[src/rtl/alu_issue_ctrl.sv]
// Issue/writeback controller for the combinational receiver ALU: decodes instruction words,
// reads an 8x16 register file with stage-2 forwarding, issues to the ALU and retires results/branches.
module alu_issue_ctrl #(
  parameter int unsigned  N       = 16,
  parameter int unsigned  O       = 8,
  parameter int unsigned  S       = 5,
  parameter int unsigned  NREG    = 8,
  parameter logic [O-1:0] OP_NOP  = O'(8'h00),
  parameter logic [O-1:0] OP_BEZ  = O'(8'h20),
  parameter logic [O-1:0] OP_BNEZ = O'(8'h21)
) (
  input  logic         clk,
  input  logic         rst_n,
  input  logic         instr_valid,
  output logic         instr_ready,
  input  logic [31:0]  instr,
  output logic [O-1:0] alu_opcode,
  output logic [N-1:0] alu_a,
  output logic [N-1:0] alu_b,
  output logic [N-1:0] alu_c,
  output logic [S-1:0] alu_shift,
  input  logic [N-1:0] alu_out,
  output logic         wb_valid,
  output logic [2:0]   wb_addr,
  output logic [N-1:0] wb_data,
  output logic         br_valid,
  output logic [N-1:0] br_target,
  input  logic [2:0]   dbg_addr,
  output logic [N-1:0] dbg_data
);

  localparam int unsigned IMMW = 15;

  logic [N-1:0] rf [NREG];
  logic         s1_valid;
  logic [2:0]   s1_rd;

  // instruction decode
  logic [O-1:0] d_op;
  logic [2:0]   d_rd, d_ra, d_rb, d_rc;
  logic         d_imm;
  logic         accept_c;
  logic         unused_bits;

  assign d_op     = O'(instr[31:24]);
  assign d_rd     = instr[23:21];
  assign d_ra     = instr[20:18];
  assign d_imm    = instr[15];
  assign d_rb     = instr[14:12];
  assign d_rc     = instr[11:9];
  assign accept_c = instr_valid && instr_ready;
  assign unused_bits = ^{instr[17:16], instr[3:0]};

  // stage-2 register write this cycle (branches and NOP never write)
  logic wr_en_c;
  assign wr_en_c = s1_valid && (alu_opcode != OP_NOP) && (alu_opcode != OP_BEZ)
                   && (alu_opcode != OP_BNEZ) && (s1_rd != 3'd0);

  function automatic logic [N-1:0] read_fwd(input logic [2:0] idx);
    if (idx == 3'd0) return '0;
    if (wr_en_c && (idx == s1_rd)) return alu_out;
    return rf[idx];
  endfunction

  logic [N-1:0] op_a_c, op_b_c, op_c_c;
  logic [S-1:0] op_sh_c;

  assign op_a_c  = read_fwd(d_ra);
  assign op_b_c  = d_imm ? N'($signed(instr[IMMW-1:0])) : read_fwd(d_rb);
  assign op_c_c  = d_imm ? '0 : read_fwd(d_rc);
  assign op_sh_c = d_imm ? '0 : S'(instr[8:4]);

  assign dbg_data = (dbg_addr == 3'd0) ? '0 : rf[dbg_addr];

  // issue stage, retire stage and register file
  always_ff @(posedge clk or negedge rst_n) begin
    if (!rst_n) begin
      for (int i = 0; i < int'(NREG); i++) rf[i] <= '0;
      instr_ready <= 1'b0;
      alu_opcode  <= OP_NOP;
      alu_a       <= '0;
      alu_b       <= '0;
      alu_c       <= '0;
      alu_shift   <= '0;
      s1_valid    <= 1'b0;
      s1_rd       <= '0;
      wb_valid    <= 1'b0;
      wb_addr     <= '0;
      wb_data     <= '0;
      br_valid    <= 1'b0;
      br_target   <= '0;
    end else begin
      // one-cycle flush bubble after a taken branch
      instr_ready <= !br_valid;
      wb_valid    <= 1'b0;
      br_valid    <= 1'b0;

      if (accept_c) begin
        alu_opcode <= d_op;
        alu_a      <= op_a_c;
        alu_b      <= op_b_c;
        alu_c      <= op_c_c;
        alu_shift  <= op_sh_c;
        s1_rd      <= d_rd;
        s1_valid   <= 1'b1;
      end else begin
        alu_opcode <= OP_NOP;
        s1_valid   <= 1'b0;
      end

      if (s1_valid) begin
        if (alu_opcode == OP_BEZ) begin
          if (alu_a == '0) begin
            br_valid  <= 1'b1;
            br_target <= alu_out;
          end
        end else if (alu_opcode == OP_BNEZ) begin
          if (alu_a != '0) begin
            br_valid  <= 1'b1;
            br_target <= alu_out;
          end
        end else if (alu_opcode != OP_NOP) begin
          wb_valid <= 1'b1;
          wb_addr  <= s1_rd;
          wb_data  <= alu_out;
          if (wr_en_c) rf[s1_rd] <= alu_out;
        end
      end
    end
  end

endmodule

[config.mk]
export PLATFORM = ihp-sg13g2
export DESIGN_NAME = alu_issue_ctrl
export DESIGN_NICKNAME = d
export VERILOG_FILES = /design/src/rtl/alu_issue_ctrl.sv
export SDC_FILE = /design/constraint.sdc
export NUM_CORES = 1
export LEC_CHECK = 0
export BUFFER_PORTS_ARGS = -buffer_cell sg13g2_buf_1
export CORE_UTILIZATION = 63
export CTS_CLUSTER_DIAMETER = 200
export DETAILED_ROUTE_END_ITERATION = 10
export PLACE_DENSITY = 0.88
export REMOVE_ABC_BUFFERS = 1
export SLEW_MARGIN = 30
export SYNTH_ARGS = -nofsm -noshare
export SYNTH_HDL_FRONTEND = slang
export SYNTH_SLANG_ARGS = --single-unit
[constraint.sdc]
create_clock -name clk -period 2 [get_ports clk]
set_input_delay 0.4 -clock clk [delete_from_list [all_inputs] [get_ports clk]]
set_output_delay 0.4 -clock clk [all_outputs]
set_load 0.02 [all_outputs]
## Word-level counts from Yosys, hierarchy flattened

Cells that the tools add are included.

- Bits in registers: 231
- Input bits: 54
- Output and inout bits: 115
- Word-level logic and storage cells: 120

- Magnitude comparators: 6
- Equality and inequality tests: 8
- Multiplexer cells: 55
- Bitwise operators: 7
- Reduce and logical (&&, ||, !) cells: 23

Operator list:

| kind | count |
|---|---|
| $mux 16 | 28 |
| $bmux 16 s3 | 4 |
| $bwmux 128 | 1 |
| $demux 16 s3 | 1 |
| $ge 4x4->1 const B | 5 |
| $not 3->4 | 5 |
| $mux 1 | 19 |
| $eq 8x6->1 const B | 2 |
| $logic_not 16->1 | 1 |
| $ne 8x6->1 const B | 2 |
| $reduce_bool 16->1 | 1 |
| $logic_not 3->1 | 4 |
| $eq 3x3->1 | 3 |
| $logic_and 1x1->1 | 9 |
| $mux 8 | 1 |
| $reduce_and 4->1 | 2 |
| $reduce_bool 8->1 | 1 |
| $mux 5 | 1 |
| $reduce_and 5->1 | 1 |
| $lt 4x1->1 const B | 1 |
| $reduce_bool 2->1 | 2 |
| $reduce_bool 3->1 | 1 |
| $ne 2x1->1 const B | 1 |
| $not 1->1 | 2 |
| $logic_not 1->1 | 1 |

## Logic depth before layout (Yosys ltp)

Gate-level depths: netlist (run 1).

- Depth after elaboration: 11
- Mapped depth: 9

## Least setup slack after synthesis (run 1)

Ideal clock, no wire load.

- Kind: input -> output
- From: input port dbg_addr[2]
- To: output port dbg_data[11]
- Arrival time: 1,243 ps
- Required time: 1,600 ps
- Setup slack: 357 ps
- Stages on the path: 5
- Buffers on the path: 2
- Cells stage by stage: buf_1 > buf_2 > mux4_1 > nand2_1 > o21ai_1

- Cells in the longest elaborated chain, start to end: 5
- Elaborated cells on any way between the ends: 6
- Classes of those cells: mux: 4; bitwise: 1; reduce/logical: 1

RTL lines:

| what | RTL line | source |
|---|---|---|
| from (decl) | 28 | `input logic [2:0] dbg_addr,` |
| $not 3->4 (implied by the code) | 73 | `assign dbg_data = (dbg_addr == 3'd0) ? '0 : rf[dbg_addr];` |
| $bmux 16 s3 | 73 |  |
| $mux 16 (implied by the code) (2 in series) | 73 |  |
| $mux 16 * | 73 |  |
| to (decl) | 29 | `output logic [N-1:0] dbg_data` |

Every way passes the cells marked *; elsewhere a longest branch is shown, timed or not. The select of a mux whose other input is x is not followed.

## Worst setup path after layout (run 1)

- From: input port dbg_addr[2]
- To: output port dbg_data[13]

The elaborated chain is that of the path after synthesis.

==> results.yml, run 1 <==
outcome:
  status: "finished clean"
global_routing:
  grt_pass1_wl_mm: 82.35
  grt_usage: 0.1423
  overflow: 0
  grt_pass1_vias: 10160
  antenna_found_initial: 0
  grt_start_max_net_pins: 9
clocking:
  clockBufferDepth: 3
  cts_buffers: 32
  cts_tree: "done"
  clkLatencyLatePin_ns: 0.31
  postCtsSetupRepairBufs: 0
  ctsHoldBuffers: 0
  root_buffer: "buf_8"
  cts_num_sinks: 215
  cts_resized: 0
  cts_max_level: 2
  clk_pin_slew_ns: 0.03
setup_path:
  required_ns: 1.60
  reg2reg_depth: 6
  crit_path_end_kind: "output pin"
  cp.arrival_ns: 1.46
  critPathLaunchType: "input port"
  critPathKind: "in -> out"
  cp_max_fo: 7
timing:
  setup_viol: 0
  period_share: 0.9292
  period_needed_ns: 1.858
  tightest_slew_ns: 0.4376
  hold_viol: 0
  rsz0062_at_grt: "false"
  fanout_violations: 0
  slew_viol_final: 0
  worst_slew_margin_rel: 0.8255
  clock_skew_ns: 0.01560
  fmax_mhz: 538.1
  holdWs_ns: 0.2446
yosys:
  syn_area_per_cell_sq_um: 20.47
  syn_inst: 1111
  synth_compound_area_frac: 0.1046
  synth_comb_area_leader: "multiplexers"
  syn_area_sq_um: 22740
  synth_flop_cell: "dfrbpq_1"
  synth_simple_gate_area_frac: 0.09297
  synth_cell_types: 32
  yosysWarnings: 1
  synth_top_cells_by_area: "dfrbpq_1, mux2_1, mux4_1"
  synth_area_leader_cell: "dfrbpq_1"
  synth_top_area_share: 0.4632
  yosysSeqAreaShare: 0.4632
  synthMuxAreaShare: 0.2588
  synth-xor-area-share: 0.006384
  synth-seq-cells: 215
place:
  post-place-cells: 1345
  placed_area_sq_um: 24090
  hpwl_mm: 43.11
  place_congestion: 0.5222
  io_buffers: 166
detailed_routing:
  vias: 10850
  vias_per_cell: 7.866
  post-route-drc-count: 0
  drt_wl_total_mm: 56.20
  drtIter0Drc: 1104
  ant_nets: 0
  firstDrtPassIters: 5
  wl_per_cell_um: 40.75
finish:
  final_common_cell: "buf_1"
  drive_gt1_frac: 0.06526
  stdcell_count: 1379
  fill_cells: 1436
  nets: 1433
  final_cell_mix: "buf_1, dfrbpq_1, mux2_1"
  fin_area_sq_um: 25480
  antenna_cells: 0
  area_growth_pct: 12.06
floorplanning:
  rows: 49
  fp.dieW_um: 225.0
  ioPinCount: 169
  dieArea_sq_um: 50620
  tapCellCount: 0
  fp.coreArea_sq_um: 35120
  dieHeight_um: 225.0
  start_util: 0.6475
power_and_ir_drop:
  ir_drop_mv: 6.213
  power.density_nw_per_um2: 571.4
  p_leak_nw: 798.4
worst_hold_path:
  hold_class: "in -> reg"
  hold_depth: 2
run:
  max-cap-violations: 0
-- cells in the mapped netlist (all sizes together) (2+ instances only) --
cell	number
xor2	7
dfrbpq	215
nand4	17
xnor2	3
a221oi	41
and3	2
and2	9
buf	126
a22oi	80
mux2	213
nor2b	6
nand3	51
o21ai	78
a21oi	23
nor3	12
mux4	53
inv	35
and4	2
nand2b	35
nand2	58
nor4	8
nor2	35
-- critical path: stages --
cell	delay (ns)
buf_1	0.19
buf_2	0.22
buf_1	0.15
mux4_1	0.25
nand2_1	0.04
o21ai_1	0.06
buf_1	0.14
-- routing by layer --
| layer | track usage | part of all wire | vias up | wire [um] |
|---|---|---|---|---|
| Metal5 | 0 | 0.0038 | - | 216 |
| Metal1 | - | - | 4897 | - |
| Metal3 | 0.2113 | 0.43 | 811 | 23930 |
| Metal2 | 0.3586 | 0.47 | 5106 | 26330 |
| Metal4 | 0.01718 | 0.10 | 33 | 5725 |
-- kinds of logic after synthesis --
| logic type | count (synthesis) |
|---|---|
| AOI/OAI and AO/OA | 222 |
| xor gates and xnor gates | 10 |
| buffers and inverters | 161 |
| DFF | 215 |
| muxes | 266 |
| and+or+nand+nor | 237 |
-- state kept, by name, indices dropped and copies added (netlist names) --
| signal | cells |
|---|---|
| alu_opcode | 8 |
| rf | 112 |
| alu_a | 16 |
| s1_rd | 3 |
| s1_valid | 1 |
| wb_data | 16 |
| wb_addr | 3 |
| instr_ready | 1 |
| br_target | 16 |
| br_valid | 1 |
| wb_valid | 1 |
| alu_b | 16 |
| alu_shift | 5 |
| alu_c | 16 |
-- stage by stage --
stage                     setup TNS (ns)  power [W]  worst slack [ns]  utilization
after floorplan                   -33.97   0.009898           -0.8978            -
after global placement                 0    0.01089            0.1478       0.6860
after detailed placement               0    0.01105            0.1316       0.6860
after CTS                              0    0.01448            0.1527       0.7257
after global routing                   0    0.01497           0.09551       0.7257
final                                  0    0.01456            0.1416       0.7257
-- final timing paths --
kind	start	to	slack, ns
worst min-delay path	instr[24]	alu_opcode[0]$_DFF_PN0_	0.24
worst max-delay path	dbg_addr[2]	dbg_data[13]	0.14
worst min register to register	br_valid$_DFF_PN0_	instr_ready$_DFF_PN0_	0.25
min in group asynchronous	rst_n	br_target[7]$_DFFE_PN0P_	0.48
worst max register to register	alu_a[13]$_DFFE_PN0P_	br_target[12]$_DFFE_PN0P_	0.28
max in group asynchronous	rst_n	instr_ready$_DFF_PN0_	0.90
-- power by group --
group | internal [W] | switching, W
registers | 0.00729 | 0.000915
clock network | 0.00221 | 0.00123
logic | 0.00155 | 0.00138
total | 0.0110 | 0.00352
-- cell type report --
type / instances / area, sq um / area share
Sequential cell: 215 / 10530 / 0.4133
Multi-Input combinational cell: 735 / 10530 / 0.4130
Timing Repair Buffer: 360 / 2830 / 0.1111
Inverter: 35 / 201.4 / 0.007903
Clock inverter: 1 / 5.443 / 0.0002136
Clock buffer: 33 / 1388 / 0.05447
Power figures use the tool's default switching activity.
==> run 2: changes to the inputs <==
- clock period: 2 -> 2.4 ns (I/O delays scaled with it)
==> run 2 against run 1 <==
  * Flip-flop and latch count stayed put
  * Global-route usage is 0.21 points higher
  * Design area fell by 0.51%
  * Worst setup slack better by 0.15 ns
  * Register-to-register slack gained 0.10 ns
  * Critical path type unchanged
  * Highest routed layer unchanged
==> results.yml, run 2 (synthesized netlist as in run 1, its figures left out) <==
clocking:
  cts_buffers: 32
  cts_max_level: 2
  cts_resized: 0
  cts_num_sinks: 215
  clockBufferDepth: 3
  root_buffer: "buf_8"
  clk_pin_slew_ns: 0.03
  postCtsSetupRepairBufs: 0
  ctsHoldBuffers: 0
  clkLatencyLatePin_ns: 0.31
  cts_tree: "done"
power_and_ir_drop:
  ir_drop_mv: 8.835
  power.density_nw_per_um2: 478.3
  total_power_w: 0.01213
  p_leak_nw: 806.1
global_routing:
  overflow: 0
  grt_usage: 0.1444
  antenna_found_initial: 0
  grt_pass1_wl_mm: 83.40
  grt_pass1_vias: 10310
  grt_start_max_net_pins: 9
detailed_routing:
  metal4WireLength_mm: 5.504
  wl_per_cell_um: 41.16
  drtIter0Drc: 1136
  drt_wl_total_mm: 56.80
  post-route-drc-count: 0
  firstDrtPassIters: 5
  vias: 10830
  dr.max_layer_used: "Metal5"
  wl_metal2_mm: 26.17
  vias_per_cell: 7.844
  ant_nets: 0
  wl_metal3_mm: 25.00
place:
  pre_cts_slack_ns: 0.3266
  hpwl_mm: 42.59
  place_congestion: 0.5321
  io_buffers: 166
timing:
  tightest_slew_ns: 0.4953
  fanout_violations: 0
  period_needed_ns: 2.109
  slew_viol_final: 0
  clock_skew_ns: 0.01515
  worst_slack_ns: 0.2912
  worst_slew_margin_rel: 0.8025
  fmax_mhz: 474.2
  period_share: 0.8786
  holdWs_ns: 0.2469
  hold_viol: 0
  setup_viol: 0
  rsz0062_at_grt: "false"
  finalSetupTns_ns: 0
setup_path:
  cp.arrival_ns: 1.63
  cp_max_fo: 8
  critPathKind: "in -> out"
  crit_path_end_kind: "output pin"
  critPathBufInv: 3
  crit_chain: "buf_1 -> buf_1 -> mux4_1 -> nand2_1 -> o21ai_1 -> buf_1"
  crit_family: "buffers and inverters"
  critPathLaunchType: "input port"
  slowest_delay_ns: 0.33
  required_ns: 1.92
  cp_slowest_cell: "buf_1"
  crit_top_cell: "buf_1"
finish:
  fin_util: 0.7219
  largest_reg_flops: 112
  area_growth_pct: 11.49
  fill_cells: 1423
  final_cell_mix: "buf_1, dfrbpq_1, mux2_1"
  largest_register: "rf"
  nets: 1434
  drive_gt1_frac: 0.04783
  antenna_cells: 0
  final_common_cell: "buf_1"
run:
  max-cap-violations: 0
floorplanning:
  dieArea_sq_um: 50620
  rows: 49
  fp.coreArea_sq_um: 35120
  start_util: 0.6475
  tapCellCount: 0
  ioPinCount: 169
  fp.dieW_um: 225.0
  dieHeight_um: 225.0
outcome:
  status: "finished clean"
worst_hold_path:
  hold_class: "reg -> reg"
run 2: cell types whose count changed in the layout (fill, tap and decap cells not counted), sizes merged:
cell / delta
buf: +1
run 2: area by class of cell:
| class | count | area [sq um] | share of cell area |
|---|---|---|---|
| Clock inverter | 1 | 5.443 | 0.0002147 |
| Inverter | 35 | 201.4 | 0.007944 |
| Clock buffer | 33 | 1388 | 0.05475 |
| Multi-Input combinational cell | 735 | 10530 | 0.4152 |
| Sequential cell | 215 | 10530 | 0.4154 |
| Timing Repair Buffer | 361 | 2700 | 0.1065 |
run 2: layer usage:
| metal | GRT usage | vias to the layer above |
|---|---|---|
| Metal3 | 0.2217 | 831 |
| Metal4 | 0.01053 | 15 |
| Metal2 | 0.3614 | 5069 |
| Metal5 | 0 | - |
| Metal1 | - | 4910 |
run 2: final timing paths:
path / from / depth (start not counted) / slack, ns / to
worst min register to register: br_valid$_DFF_PN0_ / 1 / 0.25 / instr_ready$_DFF_PN0_
worst max register to register: alu_a[13]$_DFFE_PN0P_ / 6 / 0.38 / br_target[6]$_DFFE_PN0P_
worst min-delay path: br_valid$_DFF_PN0_ / 1 / 0.25 / instr_ready$_DFF_PN0_
worst max-delay path: dbg_addr[2] / 6 / 0.29 / dbg_data[1]
max in group asynchronous: rst_n / 4 / 1.13 / wb_data[5]$_DFFE_PN0P_
min in group asynchronous: rst_n / 2 / 0.68 / wb_data[7]$_DFFE_PN0P_
run 2: stage by stage:
stage	cell area (sq um)	std cells
after floorplan	21260	985
after global placement	23960	1346
after detailed placement	23960	1346
after CTS	25350	1380
after global routing	25350	1380
final	25350	1380
run 2: power breakdown:
group | internal, W | switching, W
logic | 0.00128 | 0.00115
registers | 0.00607 | 0.000754
clock network | 0.00184 | 0.00103
==> run 3: changes to the inputs <==
- CORE_UTILIZATION: 63 -> 53
- PLACE_DENSITY: 0.88 -> 0.79
- clock period: 2.4 -> 1.8 ns (I/O delays scaled with it)
==> run 3 against run 2 <==
  * Via count shrank 0.48%
  * Clock skew shrank 0.0047 ns
  * Non-clock buffer count grew 27
  * Sequential power grew 33%
  * Critical endpoint is now dbg_data[4]
==> results.yml, run 3 (synthesized netlist as in run 1, its figures left out) <==
outcome:
  status: "finished clean"
clocking:
  cts_resized: 0
  clk_pin_slew_ns: 0.03
  cts_buffers: 32
  clkLatencyLatePin_ns: 0.31
  clockBufferDepth: 3
  root_buffer: "buf_8"
  cts_tree: "done"
  cts_max_level: 2
  ctsHoldBuffers: 0
  cts_num_sinks: 215
  postCtsSetupRepairBufs: 0
worst_hold_path:
  hold_depth: 2
  min_to: "alu_opcode[6]$_DFF_PN0_"
  hp-start: "instr[30]"
  hold_class: "in -> reg"
setup_path:
  slowest_delay_ns: 0.20
  regToRegSetupSlack_ns: 0.24
  critPathKind: "in -> out"
  reg2reg_depth: 7
  r2r_end: "rf[5]$_DFFE_PN0P_"
  crit_path_end_kind: "output pin"
  critPathBufInv: 4
  cp_slowest_cell: "buf_2"
  critPathLaunchType: "input port"
  required_ns: 1.44
  crit_family: "buffers and inverters"
  r2r-start: "alu_opcode[5]$_DFF_PN0_"
  cp.arrival_ns: 1.33
  crit_chain: "buf_1 -> buf_2 -> buf_2 -> mux2_1 -> a22oi_1 -> o21ai_1 -> buf_1"
  cp_max_fo: 8
timing:
  worst_slack_ns: 0.1124
  hold_viol: 0
  finalSetupTns_ns: 0
  tightest_slew_ns: 0.3337
  rsz0062_at_grt: "false"
  period_needed_ns: 1.688
  holdWs_ns: 0.1987
  fanout_violations: 0
  slew_viol_final: 0
  setup_viol: 0
  fmax_mhz: 592.5
  clock_skew_ns: 0.01046
  period_share: 0.9376
  worst_slew_margin_rel: 0.8669
power_and_ir_drop:
  p_leak_nw: 1208
  power.density_nw_per_um2: 625.8
  ir_drop_mv: 7.325
floorplanning:
  fp.coreArea_sq_um: 42130
  start_util: 0.5398
  ioPinCount: 169
  tapCellCount: 0
  fp.dieW_um: 242.1
  dieArea_sq_um: 58630
  rows: 54
  dieHeight_um: 242.1
global_routing:
  top_usage_layer: "Metal2"
  grt_start_max_net_pins: 9
  grt_usage: 0.1251
  antenna_found_initial: 0
  grt_pass1_wl_mm: 83.27
  overflow: 0
  grt_util_metal4: 0.005889
  grt_pass1_vias: 10340
  metal2_usage: 0.3173
  metal3_usage: 0.1899
finish:
  area_growth_pct: 13.47
  fin_area_sq_um: 25800
  nets: 1461
  fin_util: 0.6124
  final_common_cell: "buf_1"
  final_cell_mix: "buf_1, dfrbpq_1, mux2_1"
  drive_gt1_frac: 0.07107
  largest_register: "rf"
  antenna_cells: 0
  fill_cells: 2041
  largest_reg_flops: 112
place:
  hpwl_mm: 43.57
  pre_cts_slack_ns: 0.08614
  io_buffers: 166
  placed_area_sq_um: 24410
  place_congestion: 0.5254
detailed_routing:
  firstDrtPassIters: 5
  vias_per_cell: 7.657
  wl_per_cell_um: 40.30
  ant_nets: 0
  drt_wl_total_mm: 56.71
  vias: 10770
  post-route-drc-count: 0
  drtIter0Drc: 891
run:
  max-cap-violations: 0
-- run 3: changes by cell type in the layout (fill, tap and decap cells not counted), sizes merged --
cell	delta
buf	+27
-- run 3: per-layer routing --
metal / vias to the layer above / wire (um)
Metal1: 4957 / -
Metal2: 5139 / 27600
Metal3: 664 / 24460
Metal4: 13 / 4444
Metal5: - / 204
-- run 3: report_power, final --
group	total (W)	switching, W	internal (W)
Clock	0.00383	0.00138	0.00245
Sequential	0.00908	0.000985	0.00810
Combinational	0.00324	0.00150	0.00174
-- run 3: area by class of cell --
class | instances | area [sq um] | area share
repair buffers | 388 | 3150 | 0.1221
multi-input cells | 735 | 10530 | 0.4079
flip-flops and latches | 215 | 10530 | 0.4082
inverters | 35 | 201.4 | 0.007805
clock buffers | 33 | 1388 | 0.05379
clock inverters | 1 | 5.443 | 0.0002110
-- run 3: worst max-delay path by stage --
stage / startpoint / endpoint / depth (start not counted)
6_report: dbg_addr[0] / dbg_data[4] / 7
5_1_grt: dbg_addr[0] / dbg_data[3] / 8
4_1_cts: dbg_addr[0] / dbg_data[3] / 8
3_5_place_dp: instr[11] / alu_c[3]$_DFFE_PN0P_ / 7
3_3_place_gp: instr[11] / alu_c[0]$_DFFE_PN0P_ / 7
2_1_floorplan: instr_valid / alu_b[15]$_DFFE_PN0P_ / 6
-- run 3: per-stage QoR --
| stage | total power (W) | instances |
|---|---|---|
| floorplan | 0.01100 | 985 |
| global placement | 0.01216 | 1373 |
| detailed placement | 0.01229 | 1373 |
| CTS | 0.01610 | 1407 |
| global route | 0.01665 | 1407 |
| finish | 0.01615 | 1407 |
-- run 3: worst reg2reg max path: cells and delay by family (launching register included) --
kind,cells,stage delay (ns)
buffers and inverters,2,0.43
DFF,1,0.20
muxes,1,0.19
and+or+nand+nor,4,0.63
